===== config.mk =====
export PLATFORM = asap7
export DESIGN_NAME = payload_byte_feeder
export DESIGN_NICKNAME = d
export VERILOG_FILES = /design/src/rtl/payload_byte_feeder.sv
export SDC_FILE = /design/constraint.sdc
export NUM_CORES = 1
export LEC_CHECK = 0
export ABC_AREA = 1
export ABC_CLOCK_PERIOD_IN_PS = 190
export BUFFER_PORTS_ARGS = -buffer_cell BUFx4_ASAP7_75t_R
export CORE_ASPECT_RATIO = 2
export CORE_MARGIN = 1.5
export CORE_UTILIZATION = 53
export CORNER = BC
export CTS_BUF_LIST = BUFx4_ASAP7_75t_R
export DETAILED_ROUTE_END_ITERATION = 16
export GPL_TIMING_DRIVEN = 0
export MAX_ROUTING_LAYER = M5
export PLACE_DENSITY = 0.8
export REMOVE_ABC_BUFFERS = 1
export SLEW_MARGIN = 10
export SYNTH_ARGS = -nofsm -noshare
export SYNTH_HDL_FRONTEND = slang
export SYNTH_SLANG_ARGS = --single-unit

===== constraint.sdc =====
# times in ps, capacitances in fF
create_clock -name axi_aclk -period 190 [get_ports axi_aclk]
set_input_delay 47.5 -clock axi_aclk [delete_from_list [all_inputs] [get_ports axi_aclk]]
set_output_delay 47.5 -clock axi_aclk [all_outputs]
set_load 1 [all_outputs]

===== src/rtl/payload_byte_feeder.sv =====
// Serialises 64-bit AXI-Stream payload beats into one byte per cycle for the character-class match engines.
// Latency: 9 cycles per beat, then MATCH_WAIT drain cycles before the per-packet result is sampled.
// Backpressure: tready is high only in LOAD; the result is held in REPORT until result_ready is seen.
module payload_byte_feeder #(
    parameter int C_S_AXIS_DATA_WIDTH = 64,
    parameter int NUM_ENGINES         = 32,
    parameter int MATCH_WAIT          = 2
) (
    input  logic                               axi_aclk,
    input  logic                               axi_aresetn,
    input  logic [C_S_AXIS_DATA_WIDTH-1:0]     s_axis_tdata,
    input  logic [C_S_AXIS_DATA_WIDTH/8-1:0]   s_axis_tstrb,
    input  logic                               s_axis_tvalid,
    input  logic                               s_axis_tlast,
    output logic                               s_axis_tready,
    output logic [7:0]                         char_byte,
    output logic                               char_en,
    output logic                               char_sod,
    input  logic [NUM_ENGINES-1:0]             match_in,
    output logic                               result_valid,
    input  logic                               result_ready,
    output logic [NUM_ENGINES-1:0]             result_match,
    output logic                               result_any,
    output logic [15:0]                        result_len
);

    localparam int          STRB_W    = C_S_AXIS_DATA_WIDTH / 8;
    localparam logic [3:0]  WAIT_LAST = 4'(MATCH_WAIT - 1);

    typedef enum logic [2:0] {IDLE, SOD, LOAD, SHIFT, DRAIN, REPORT} state_t;

    state_t                         state_q, state_d;
    logic [C_S_AXIS_DATA_WIDTH-1:0] data_q, data_d;
    logic [STRB_W-1:0]              strb_q, strb_d;
    logic                           last_q, last_d;
    logic [2:0]                     lane_q, lane_d, lane_nxt;
    logic [3:0]                     wait_q, wait_d;
    logic [15:0]                    cnt_q, cnt_d;
    logic [7:0]                     byte_q, byte_d;
    logic                           en_q, en_d;
    logic                           sod_q, tready_q, rvalid_q;
    logic [NUM_ENGINES-1:0]         rmatch_q, rmatch_d;
    logic                           rany_q, rany_d;
    logic [15:0]                    rlen_q, rlen_d;

    always_comb begin
        state_d  = state_q;
        data_d   = data_q;
        strb_d   = strb_q;
        last_d   = last_q;
        lane_d   = lane_q;
        lane_nxt = lane_q + 3'd1;
        wait_d   = wait_q;
        byte_d   = byte_q;
        en_d     = 1'b0;
        rmatch_d = rmatch_q;
        rany_d   = rany_q;
        rlen_d   = rlen_q;
        // Counter tracks the bytes presented in the cycle now ending.
        cnt_d    = (en_q && cnt_q != 16'hFFFF) ? cnt_q + 16'd1 : cnt_q;

        case (state_q)
            IDLE: begin
                if (s_axis_tvalid) state_d = SOD;
            end
            SOD: begin
                cnt_d   = 16'd0;
                state_d = LOAD;
            end
            LOAD: begin
                if (s_axis_tvalid && tready_q) begin
                    data_d  = s_axis_tdata;
                    strb_d  = s_axis_tstrb;
                    last_d  = s_axis_tlast;
                    lane_d  = 3'd0;
                    en_d    = s_axis_tstrb[0];
                    if (s_axis_tstrb[0]) byte_d = s_axis_tdata[7:0];
                    state_d = SHIFT;
                end
            end
            SHIFT: begin
                if (lane_q == 3'd7) begin
                    wait_d  = 4'd0;
                    state_d = last_q ? DRAIN : LOAD;
                end else begin
                    lane_d = lane_nxt;
                    en_d   = strb_q[lane_nxt];
                    if (strb_q[lane_nxt]) byte_d = data_q[{lane_nxt, 3'b000} +: 8];
                end
            end
            DRAIN: begin
                if (wait_q == WAIT_LAST) begin
                    rmatch_d = match_in;
                    rany_d   = |match_in;
                    rlen_d   = cnt_q;
                    state_d  = REPORT;
                end else begin
                    wait_d = wait_q + 4'd1;
                end
            end
            REPORT: begin
                if (result_ready) state_d = IDLE;
            end
            default: state_d = IDLE;
        endcase
    end

    always_ff @(posedge axi_aclk or negedge axi_aresetn) begin
        if (!axi_aresetn) begin
            state_q  <= IDLE;
            data_q   <= '0;
            strb_q   <= '0;
            last_q   <= 1'b0;
            lane_q   <= 3'd0;
            wait_q   <= 4'd0;
            cnt_q    <= 16'd0;
            byte_q   <= 8'd0;
            en_q     <= 1'b0;
            sod_q    <= 1'b0;
            tready_q <= 1'b0;
            rvalid_q <= 1'b0;
            rmatch_q <= '0;
            rany_q   <= 1'b0;
            rlen_q   <= 16'd0;
        end else begin
            state_q  <= state_d;
            data_q   <= data_d;
            strb_q   <= strb_d;
            last_q   <= last_d;
            lane_q   <= lane_d;
            wait_q   <= wait_d;
            cnt_q    <= cnt_d;
            byte_q   <= byte_d;
            en_q     <= en_d;
            sod_q    <= (state_d == SOD);
            tready_q <= (state_d == LOAD);
            rvalid_q <= (state_d == REPORT);
            rmatch_q <= rmatch_d;
            rany_q   <= rany_d;
            rlen_q   <= rlen_d;
        end
    end

    // Engines must be held clear for the whole reset, not just after the first edge.
    assign char_sod      = sod_q | ~axi_aresetn;
    assign char_en       = en_q;
    assign char_byte     = byte_q;
    assign s_axis_tready = tready_q;
    assign result_valid  = rvalid_q;
    assign result_match  = rmatch_q;
    assign result_any    = rany_q;
    assign result_len    = rlen_q;

endmodule


# Yosys cells after proc, flatten, opt, wreduce, memory -nomap -nowiden
# Cells that the tools add are included.
dict set report totals {
  reg_bits 160
  in_bits 109
  out_inout_bits 61
  word_cells 76
}
dict set report classes {
  n_addsub 3
  order_cmp 1
  eq_ne 17
  shift 1
  muxes 25
  bitwise 2
  reduce_logical 12
}
# cell count
set ops {}
lappend ops {{$shiftx A64 B7 Y8} 1}
lappend ops {{$mux W16} 2}
lappend ops {{$mux W8} 4}
lappend ops {{$reduce_or A32 Y1} 1}
lappend ops {{$mux W3} 8}
lappend ops {{$pmux W3 S6} 1}
lappend ops {{$add A16 B1 Y16 const B} 1}
lappend ops {{$ne A16 B16 Y1 const B} 1}
lappend ops {{$pmux W8 S2} 1}
lappend ops {{$eq A3 B3 Y1 const B} 4}
lappend ops {{$ne A2 B2 Y1 const B} 6}
lappend ops {{$eq A3 B2 Y1 const B} 3}
lappend ops {{$mux W4} 2}
lappend ops {{$pmux W4 S2} 1}
lappend ops {{$eq A3 B1 Y1 const B} 2}
lappend ops {{$pmux W3 S2} 1}
lappend ops {{$reduce_and A3 Y1} 2}
lappend ops {{$reduce_bool A2 Y1} 3}
lappend ops {{$reduce_and A5 Y1} 1}
lappend ops {{$add A4 B1 Y4 const B} 1}
lappend ops {{$eq A4 B1 Y1 const B} 1}
lappend ops {{$lt A3 B4 Y1 const B} 1}
lappend ops {{$reduce_and A2 Y1} 2}
lappend ops {{$add A3 B1 Y3 const B} 1}
lappend ops {{other kinds (7)} 10}

# Depth between registers and ports, before layout
# Gate-level depths: netlist of run 1.
dict set report logic_depth {
  ltp_word 6
  ltp_mapped 11
  depth_no_buf 9
}

# Worst setup path after synthesis of run 1
# OpenSTA, ideal clock, no wires.
dict set report synth_path {
  path_kind {register -> register}
  start {register state_q[1]}
  end {register data_q[25]}
  setup_time_ps 14.6
  arrival_ps 181.6
  t_required_ps 175.4
  setup_slack_ps -6.2
  path_stages_with_launch 9
  path_buffers 3
  cell_sequence {DFFASRHQNx1 > INVx1 > AND3x1 > BUFx3 > NAND2x2 > BUFx3 > BUFx6f > NAND2x1 > OA21x2}
}
dict set report synth_via {
  elab_chain_len 2
}
# element line
set synth_lines {}
lappend synth_lines {{from (decl)} 32} ;# state_t state_q, state_d;
lappend synth_lines {{from (signal assigned)} 126} ;# state_q <= state_d;
lappend synth_lines {{$eq A3 B2 Y1} 62} ;# case (state_q)
lappend synth_lines {{$reduce_and A2 Y1 (no line)} --}
lappend synth_lines {{to (signal assigned)} 127} ;# data_q <= data_d;
lappend synth_lines {{to (decl)} 33} ;# logic [C_S_AXIS_DATA_WIDTH-1:0] data_q, data_d;
# Every way passes these cells.
# A chain may end at the register's enable or synchronous reset.

# Worst setup path in the final report of run 1
dict set report layout_path {
  start {register state_q[0]}
  end {register tready_q, in the netlist s_axis_tready}
}
dict set report layout_via {
  elab_chain_len 3
  word_cells_on_any_way 13
  classes_between {eq/ne: 6; mux: 6; reduce/logical: 1}
}
# element line
set layout_lines {}
lappend layout_lines {{$eq A3 B3 Y1 (tied with other cells)} 62}
lappend layout_lines {{$pmux W3 S6 (*)} 62}
lappend layout_lines {{$eq A3 B2 Y1 (*)} 136} ;# tready_q <= (state_d == LOAD);
lappend layout_lines {{to (signal assigned)} 136}
lappend layout_lines {{to (decl)} 41} ;# logic sod_q, tready_q, rvalid_q;
# Every way passes the cells marked *; elsewhere a longest branch is shown, timed or not.

==> results of run 1 <==
-- registers in the layout, indices dropped and copies added, names as in the netlist, 3 cells and up --
register,cells
strb_q,7
state_q,3
char_byte,8
cnt_q,16
wait_q,4
data_q,64
result_len,16
result_match,32
lane_q,3
-- routing by layer --
metal	wire, um	part of all wire, %
M5	169	4.9
M2	967	28
M7	0	0
M4	374	11
M6	0	0
M3	1930	56
-- cells in the final DEF, fill, tap and decap left out, types with 2 or more instances in the layout --
cell type / netlist / final
INVx2: 8 / 14
BUFx4: 0 / 183
AOI21x1: 33 / 33
OAI22x1: 3 / 3
BUFx3: 15 / 68
INVx3: 0 / 4
AND4x1: 5 / 5
INVx1: 127 / 120
DFFASRHQNx1: 159 / 159
OA22x2: 7 / 7
OA21x2: 50 / 50
INVx4: 1 / 8
AND3x4: 0 / 2
OR4x1: 4 / 3
OAI21x1: 35 / 35
AOI22x1: 7 / 7
AND3x1: 32 / 31
NAND2x1: 142 / 109
AND2x4: 1 / 2
XOR2x2: 3 / 3
BUFx16f: 0 / 4
NAND3x2: 1 / 2
TIEHIx1: 1 / 159
NAND2x2: 9 / 42
NOR2x2: 7 / 33
AND2x2: 10 / 9
BUFx12f: 0 / 16
NOR2x1: 104 / 90
BUFx4f: 1 / 8
AO21x1: 81 / 81
BUFx6f: 10 / 32
NAND3x1: 5 / 4
-- through the flow --
step	instances	power, mW	setup slack [ps]	util (%)	setup TNS [ps]
2_1_floorplan	1002	3.90	-178	-	-17022
5_1_grt	1501	6.25	-17.4	76.0	-707
3_3_place_gp	1329	4.36	-241	64.8	-24751
4_1_cts	1452	5.69	-9.86	71.8	-92.2
6_report	1501	6.09	-15.9	76.0	-480
3_5_place_dp	1332	4.39	-159	65.2	-16501
-- worst register-to-register path: cells and delay by family, from the launching register on --
family                 cells  stage delay [ps]
and+or+nand+nor            5               89
DFF                        1               55
buffers and inverters      3               49
-- worst paths after layout --
kind	slack, ps	start	cells past startpoint	to
hold reg to reg	47	result_len[15]	2	result_len[15]
min in group asynchronous	9	axi_aresetn	2	data_q[63]
hold / removal	6	s_axis_tdata[38]	2	data_q[38]
max in group asynchronous	74	axi_aresetn	3	result_len[8]
setup / recovery	-16	state_q[0]	8	s_axis_tready
setup reg to reg	-16	state_q[0]	8	s_axis_tready
-- synth_stat cells --
library cell and instances:
OAI22x1 3, XOR2x2 3, OA21x2 50, AND2x4 1, OAI21x1 35, NAND2x2 9
NOR3x1 2, AO221x1 1, AND2x2 10, OR2x2 1, NOR2x1 104, AND4x1 5
OR3x1 1, AND3x2 1, NOR2x2 7, AOI211x1 1, OR4x1 4, NAND2x1 142
NAND3x1 5, BUFx3 15, AND3x1 32, AOI21x1 33, INVx1 127, BUFx4f 1
NAND3x2 1, BUFx6f 10, OA22x2 7, AO31x2 1, AOI22x1 7, TIEHIx1 1
DFFASRHQNx1 159, AO21x1 81, AO32x1 1, BUFx2 13, INVx4 1, INVx2 8
-- final cells by class --
cell class	count	area [sq um]	area share [%]
multi-input combinational	562	59.4	33.9
sequential	159	60.3	34.4
inverter	136	6.43	3.67
tie	159	6.95	3.97
tap	158	4.61	2.63
timing repair buffer	294	34.4	19.6
timing repair inverter	1	0.117	0.0666
clock buffer	20	2.04	1.17
clock inverter	12	0.875	0.500
-- power groups by stage --
stage / logic [mW] / clock network, mW / registers [mW]
5_1_grt: 3.60 / 0.774 / 1.88
3_3_place_gp: 2.42 / 0 / 1.94
4_1_cts: 3.12 / 0.738 / 1.83
2_1_floorplan: 2.00 / 0 / 1.90
3_5_place_dp: 2.44 / 0 / 1.95
6_report: 3.49 / 0.736 / 1.86
-- what timing repair did --
item,4_1_cts,5_1_grt
endpoints found under the setup margin,159,142
endpoints found under the hold margin,132,0
pin swaps,35,34
setup buffers,72,35
cloned,14,18
resized for setup,74,112
hold buffers,2,0
-- cell families (layout without fill, tap and decap cells) --
family	after synthesis	after routing	synth area share, %
and+or+nand+nor	325	339	24.4
xor gates and xnor gates	3	3	0.387
DFF	159	159	48.5
buffers and inverters	175	463	8.00
other	1	159	0.0352
AOI/OAI and AO/OA	220	220	18.7
==> flow_metrics.tcl, run 1 <==
set metrics [dict create \
    fp.dieW_um 13.8 \
    setup_ws_ps -15.9 \
    max_cap_violations 0 \
    cts_tree "done" \
    switching_share_pct 42.5 \
    fmax_ghz 4.86 \
    drv_slew 0 \
    drive_above_1_share_pct 37.2 \
    internal_power_mw 3.50 \
    hold_violations 0 \
    synth.cell_area_sq_um 124 \
    core_sq_um 230 \
    vdd_drop_max_uv 13600 \
    yosys.area.top_type "DFFASRHQNx1" \
    clockBufferDepth 2 \
    grt_pass1_vias 8845 \
    route.vias.total 9616 \
    io_pins 170 \
    cts.sink_count 159 \
    htree_levels 4 \
    crit_slowest_cell "DFFASRHQNx1" \
    final_nets 1439 \
    place_hpwl_mm 2.01 \
    netlist_top_cells_area "DFFASRHQNx1 48%, NAND2x1 10%, NOR2x1 7.3%" \
    path_buf_inv 3 \
    rows 79 \
    clk_latency_ps 58 \
    cp_data_required_time_ps 233 \
    ant_nets 0 \
    grt.busiest_layer "M3" \
    status "complete, but fails checks" \
    clk_pin_slew_ps 21 \
    drt-initial-drc-count 183 \
    grt_util_m3_pct 25.2 \
    violations "setup timing" \
    insertedDiodeCount 0 \
    use_m2_pct 20.0 \
    fillers 1051 \
    slew_headroom_pct 43.0 \
    grt_overflow 0 \
    path_class "reg2reg" \
    max_stage_delay_ps 55 \
    min_path_type "in2reg" \
    die-height_um 24.7 \
    worst_pin_slew_ps 182 \
    dr.pass1.iters 4 \
    routedWlPerCell_um 2.29 \
    cts_buffers 17 \
    critical-path-top-delay-family "simple AND/OR/NAND/NOR gates" \
    clkPwrFrac_pct 12.1 \
    fin_skew_ps 4.37 \
    yosysWarnings 1 \
    routabilityCongestion 0.570 \
    drc 0 \
    synth_seq_cells 159 \
    seqPwrFrac_pct 30.6 \
    setup_viol 84 \
    post-route-min-period_ps 206 \
    end_kind "flip-flop" \
    drt_wl_total_mm 3.44 \
    initial_core_util_pct 54.0 \
    syn_inst 883 \
    ys_seq_area_share_pct 48.5 \
    gr-usage-all-layers_pct 14.5 \
    min_period_over_period_pct 108 \
    synth.distinct_cells 36 \
    p_per_area_nw_per_um2 34800 \
    placed_area_sq_um 150 \
    syn_area_per_cell_sq_um 0.141 \
    grt_max_degree 81 \
    netlist.area_leader.share_pct 48.5 \
    path_cells "AND3x4 > BUFx6f > NAND2x2 > BUFx6f > BUFx12f > NAND2x2 > NOR2x1 > AND3x1" \
    grt_setup_unrepaired "true" \
    area_delta_synth_final_pct 40.8 \
    grt_pass1_wl_mm 4.79 \
    use_m4_pct 4.37 \
    p_leak_nw 105 \
    fin_hold_ws_ps 6.22 \
    cts-root-buf "BUFx4" \
    viasPerCell 6.41 \
    die_area_sq_um 341 \
    crit_arrival_ps 249 \
    combinationalPowerShare_pct 57.4 \
    start_kind "flip-flop" \
    finalInstanceArea_sq_um 175 \
    crit_fanout 4 \
    portBuffers 169 \
    p_switching_mw 2.59 \
]
(Power assumes the default switching activity.)
==> inputs of run 2 (changes only) <==
--- a/config.mk
+++ b/config.mk
@@ -6,7 +6,7 @@
 export NUM_CORES = 1
 export LEC_CHECK = 0
 export ABC_AREA = 1
-export ABC_CLOCK_PERIOD_IN_PS = 190
+export ABC_CLOCK_PERIOD_IN_PS = 170
 export BUFFER_PORTS_ARGS = -buffer_cell BUFx4_ASAP7_75t_R
 export CORE_ASPECT_RATIO = 2
 export CORE_MARGIN = 1.5
@@ -18,7 +18,7 @@
 export MAX_ROUTING_LAYER = M5
 export PLACE_DENSITY = 0.8
 export REMOVE_ABC_BUFFERS = 1
-export SLEW_MARGIN = 10
+export SLEW_MARGIN = 15
 export SYNTH_ARGS = -nofsm -noshare
 export SYNTH_HDL_FRONTEND = slang
 export SYNTH_SLANG_ARGS = --single-unit
==> constraint.sdc (replaced) <==
# times in ps, capacitances in fF
create_clock -name axi_aclk -period 170 [get_ports axi_aclk]
set_input_delay 42.5 -clock axi_aclk [delete_from_list [all_inputs] [get_ports axi_aclk]]
set_output_delay 42.5 -clock axi_aclk [all_outputs]
set_load 1 [all_outputs]
==> flow_metrics.tcl, run 2 (synthesis results as in run 1) <==
set metrics [dict create \
    violations "setup timing" \
    end_kind "flip-flop" \
    status "complete, but fails checks" \
    grt_overflow 0 \
    io_pins 170 \
    path_cells "BUFx3 > AND3x4 > INVx4 > NOR2x2 > BUFx16f > BUFx12f > NOR2x2 > AO21x1" \
    slew_headroom_pct 42.6 \
    vdd_drop_max_uv 16100 \
    initial_core_util_pct 54.0 \
    clockBufferDepth 2 \
    viasPerCell 6.38 \
    crit_fanout 8 \
    gr-usage-all-layers_pct 15.8 \
    worst_pin_slew_ps 184 \
    stdcell_count 1646 \
    fin_tns_setup_ps -2831 \
    reg2reg_depth 8 \
    drive_above_1_share_pct 47.2 \
    cts_tree "done" \
    grt_max_degree 52 \
    ant_nets 0 \
    dp_cells 1336 \
    crit_slowest_cell "DFFASRHQNx1" \
    worst-path-stages 8 \
    die-height_um 24.7 \
    most-common-layout-cells "159 x DFFASRHQNx1, 159 x TIEHIx1, 137 x BUFx3" \
    clk_latency_ps 58 \
    portBuffers 169 \
    path_buf_inv 4 \
    max_stage_delay_ps 55 \
    p_per_area_nw_per_um2 37100 \
    power_mw 7.12 \
    route.vias.total 10509 \
    finalInstanceArea_sq_um 192 \
    setup_ws_ps -31.5 \
    core_sq_um 230 \
    dr_wl_m4_um 397 \
    post-route-min-period_ps 201 \
    start_kind "flip-flop" \
    grt_setup_unrepaired "true" \
    p_leak_nw 124 \
    crit_arrival_ps 245 \
    routedLengthm2_mm 1.03 \
    hold_path_depth 2 \
    fp.dieW_um 13.8 \
    final_nets 1584 \
    htree_levels 4 \
    place_hpwl_mm 2.07 \
    setup_viol 180 \
    dr.pass1.iters 4 \
    min_path_type "in2reg" \
    cp_data_required_time_ps 214 \
    insertedDiodeCount 0 \
    drc 0 \
    critical-path-top-delay-family "buffers and inverters" \
    min_period_over_period_pct 119 \
    rows 79 \
    cts_buffers 17 \
    grt_pass1_wl_mm 5.18 \
    clk_pin_slew_ps 18 \
    path_class "reg2reg" \
    fmax_ghz 4.96 \
    hold_violations 0 \
    top_register "data_q" \
    routedWlPerCell_um 2.30 \
    area_delta_synth_final_pct 54.3 \
    fin_hold_ws_ps 3.68 \
    crit_path_frequent_cell "NOR2x2" \
    routabilityCongestion 0.570 \
    drt_wl_total_mm 3.78 \
    largest_reg_flops 64 \
    max_cap_violations 0 \
    wl_m3_mm 2.19 \
    fin_skew_ps 5.00 \
    drv_slew 0 \
    die_area_sq_um 341 \
    cts-root-buf "BUFx4" \
    cts.sink_count 159 \
    placed_area_sq_um 151 \
    drt-initial-drc-count 136 \
    grt_pass1_vias 9567 \
]
==> run 2: cell types whose count changed in the layout (fill, tap and decap cells not counted), sizes merged <==
cell / before / now
BUF: 314 / 467
INV: 149 / 150
NOR2: 123 / 112
AND2: 12 / 13
AND3: 34 / 35
==> run 2: stage by stage <==
step                      util (%)  worst slack (ps)
after global placement        64.8              -261
final                         83.2             -31.5
after CTS                     77.7             -21.5
after detailed placement      65.8              -159
after floorplan                  -              -198
after global routing          83.2             -34.2
==> run 2: final cells by class <==
class,instances,area [sq um]
fill,915,38.6
tie,159,6.95
timing repair inverter,1,0.117
sequential,159,60.3
clock inverter,13,0.919
multi-input combinational,553,61.3
inverter,136,6.50
clock buffer,19,1.94
tap,158,4.61
timing repair buffer,448,49.1
==> run 2: path summary, 6_finish.rpt <==
kind / start / to / slack, ps
setup / recovery: state_q[0] / result_match[7] / -31
hold / removal: s_axis_tlast / last_q / 4
setup reg to reg: state_q[0] / result_match[7] / -31
hold reg to reg: wait_q[3] / wait_q[3] / 43
max in group asynchronous: axi_aresetn / data_q[48] / 78
min in group asynchronous: axi_aresetn / result_match[17] / 8
==> run 2: worst register-to-register path, delay by kind of cell (launching register included) <==
family	cells	stage delay, ps
flip-flops	1	55
AND/OR/NAND/NOR	3	48
AO/OA/AOI/OAI	1	14
buffers and inverters	4	71
==> run 2: layer usage <==
layer / vias up / global-route usage [%] / share of wire, %
M7: - / - / 0
M6: 0 / - / 0
M5: 0 / 4.20 / 4.1
M4: 121 / 4.29 / 11
M3: 780 / 28.5 / 58
M2: 5791 / 21.3 / 27
M1: 3817 / - / -
==> run 2: power breakdown <==
part           internal, mW  total [mW]  switching [mW]
sequential             1.75        2.12           0.370
clock                 0.300       0.816           0.516
combinational          2.06        4.19            2.13
total                  4.11        7.12            3.01
==> run 2: timing repair <==
item / 4_1_cts / 5_1_grt
endpoints found under the hold margin: 59 / 67
gates cloned: 23 / 9
pin swaps: 49 / 40
resized for setup: 218 / 91
setup buffers: 138 / 35
hold buffers: 10 / 67
setup endpoints to repair: 218 / 216
==> inputs of run 3 (changes only) <==
--- a/config.mk
+++ b/config.mk
@@ -5,12 +5,11 @@
 export SDC_FILE = /design/constraint.sdc
 export NUM_CORES = 1
 export LEC_CHECK = 0
-export ABC_AREA = 1
 export ABC_CLOCK_PERIOD_IN_PS = 170
 export BUFFER_PORTS_ARGS = -buffer_cell BUFx4_ASAP7_75t_R
 export CORE_ASPECT_RATIO = 2
-export CORE_MARGIN = 1.5
-export CORE_UTILIZATION = 53
+export CORE_MARGIN = 2
+export CORE_UTILIZATION = 52
 export CORNER = BC
 export CTS_BUF_LIST = BUFx4_ASAP7_75t_R
 export DETAILED_ROUTE_END_ITERATION = 16
==> flow_metrics.tcl, run 3 <==
set metrics [dict create \
    status "complete, but fails checks" \
    violations "setup timing" \
    area_delta_synth_final_pct 53.9 \
    p_per_area_nw_per_um2 39900 \
    cts_buffers 17 \
    io_pins 170 \
    grt_pass1_vias 8984 \
    drc 0 \
    ys.flop_type "DFFASRHQNx1" \
    start_kind "flip-flop" \
    syn_area_per_cell_sq_um 0.147 \
    grt_overflow 0 \
    slew_headroom_pct 49.3 \
    vdd_drop_max_uv 15700 \
    dr.pass1.iters 4 \
    place_hpwl_mm 1.95 \
    hold_violations 0 \
    end_kind "flip-flop" \
    cts-root-buf "BUFx4" \
    syn_inst 765 \
    routabilityCongestion 0.596 \
    yosys.area.top_type "DFFASRHQNx1" \
    most-common-layout-cells "159 x DFFASRHQNx1, 159 x TIEHIx1, 131 x BUFx3" \
    portBuffers 169 \
    cts_tree "done" \
    crit_arrival_ps 253 \
    core_sq_um 212 \
    worst_pin_slew_ps 162 \
    synthArstFlopShare_pct 100 \
    seqPwrFrac_pct 30.4 \
    clkPwrFrac_pct 11.7 \
    rows 76 \
    die-height_um 24.8 \
    fin_tns_setup_ps -2164 \
    fmax_ghz 4.80 \
    clockBufferDepth 2 \
    final_util_pct 81.9 \
    clk_pin_slew_ps 21 \
    synth.distinct_cells 34 \
    htree_levels 4 \
    insertedDiodeCount 0 \
    synth.cells.most_frequent "159 x DFFASRHQNx1, 123 x AO21x1, 98 x INVx1" \
    min_path_type "in2reg" \
    initial_core_util_pct 53.2 \
    drt-initial-drc-count 260 \
    fin_skew_ps 4.17 \
    max_cap_violations 0 \
    final_nets 1437 \
    min_period_over_period_pct 123 \
    setup_viol 151 \
    setup_ws_ps -38.5 \
    path_class "reg2reg" \
    combinationalPowerShare_pct 57.9 \
    routedWlPerCell_um 2.49 \
    grt_pass1_wl_mm 5.13 \
    synth.cell_area_sq_um 113 \
    largest_reg_flops 64 \
    post-route-min-period_ps 209 \
    clk_latency_ps 58 \
    fp.dieW_um 14.4 \
    pre_cts_ws_ps -224 \
    drt_wl_total_mm 3.72 \
    gr-usage-all-layers_pct 15.0 \
    ys_seq_area_share_pct 53.5 \
    internal_power_mw 4.28 \
    yosysWarnings 1 \
    yosysMostFrequentCell "DFFASRHQNx1" \
    cp_data_required_time_ps 214 \
    switching_share_pct 38.1 \
    grt_setup_unrepaired "true" \
    netlist.area_leader.share_pct 53.5 \
    viasPerCell 6.89 \
    netlist_top_cells_area "DFFASRHQNx1 54%, AO21x1 9.6%, AND3x1 5.7%" \
    die_area_sq_um 357 \
    fillers 864 \
    route.vias.total 10290 \
    p_switching_mw 2.63 \
    synth_seq_cells 159 \
    grt_max_degree 50 \
    fin_hold_ws_ps 2.89 \
    drive_above_1_share_pct 44.2 \
    cts.sink_count 159 \
    p_leak_nw 102 \
    ant_nets 0 \
    top_register "data_q" \
    drv_slew 0 \
    crit_fanout 5 \
]
==> run 3: changes by cell type after synthesis, moves of 30 or more <==
cell	delta
NAND2x1	-100
NOR2x1	-52
AO21x1	+42
AND3x1	+41
AOI21x1	-31
BUFx2	+30
==> run 3: final timing paths <==
path                            depth (start not counted)       startpoint         end  slack, ps
min in group asynchronous                               3      axi_aresetn   strb_q[5]          7
worst min-delay path                                    2  s_axis_tstrb[5]   strb_q[5]          3
max in group asynchronous                               3      axi_aresetn  data_q[38]         88
worst min register to register                          2       data_q[32]  data_q[32]         48
worst max register to register                          6         cnt_q[6]    cnt_q[9]        -39
worst max-delay path                                    6         cnt_q[6]    cnt_q[9]        -39
==> run 3: layer usage <==
layer | vias up | track usage (%) | wire length [um]
M5 | 0 | 5.26 | 256
M1 | 3590 | - | -
M3 | 942 | 25.8 | 2010
M4 | 167 | 3.26 | 408
M2 | 5591 | 21.3 | 1040
M7 | - | - | 0
M6 | 0 | - | 0
==> run 3: power by group through the flow <==
stage,sequential [mW],combinational [mW],clock [mW]
after floorplan,2.19,1.91,0
after global placement,2.25,2.42,0
after detailed placement,2.25,2.44,0
after CTS,2.08,3.58,0.802
after global routing,2.12,4.10,0.840
final,2.10,4.00,0.805
==> run 3: timing repair <==
action,in CTS,in global routing
endpoints found under the hold margin,63,30
hold buffers,18,30
resized for setup,162,59
setup endpoints to repair,213,215
pin swaps,84,50
gates cloned,35,5
setup buffers,115,61
==> run 3: area by class of cell <==
class | count | area [sq um] | area share (%)
well taps | 152 | 4.43 | 2.56
clock buffers | 18 | 1.84 | 1.06
inverters | 98 | 4.45 | 2.56
clock inverters | 14 | 0.962 | 0.555
multi-input cells | 492 | 51.7 | 29.8
repair buffers | 401 | 42.7 | 24.6
tie cells | 159 | 6.95 | 4.01
flip-flops and latches | 159 | 60.3 | 34.8
==> run 3: logic make-up (layout without fill, tap and decap cells) <==
family                 Yosys count  in the layout  share of synthesized area [%]
XOR/XNOR                         4              4                          0.570
other                            1            159                         0.0388
flip-flops                     159            159                           53.5
buffers and inverters          145            531                           6.95
AO/OA/AOI/OAI                  213            213                           19.5
AND/OR/NAND/NOR                243            275                           19.4
==> run 3: stage by stage <==
stage / instance area, sq um / instances / power, mW
6_report: 173 / 1493 / 6.91
5_1_grt: 173 / 1493 / 7.06
4_1_cts: 163 / 1399 / 6.46
3_5_place_dp: 138 / 1199 / 4.69
3_3_place_gp: 138 / 1197 / 4.67
2_1_floorplan: 116 / 876 / 4.10
==> run 3: critical path, cell delays in order (launching register included) <==
cell	delay (ps)
DFFASRHQNx1	54
OR2x2	26
OR4x2	35
BUFx6f	16
OR3x1	22
XOR2x2	25
AND2x2	14
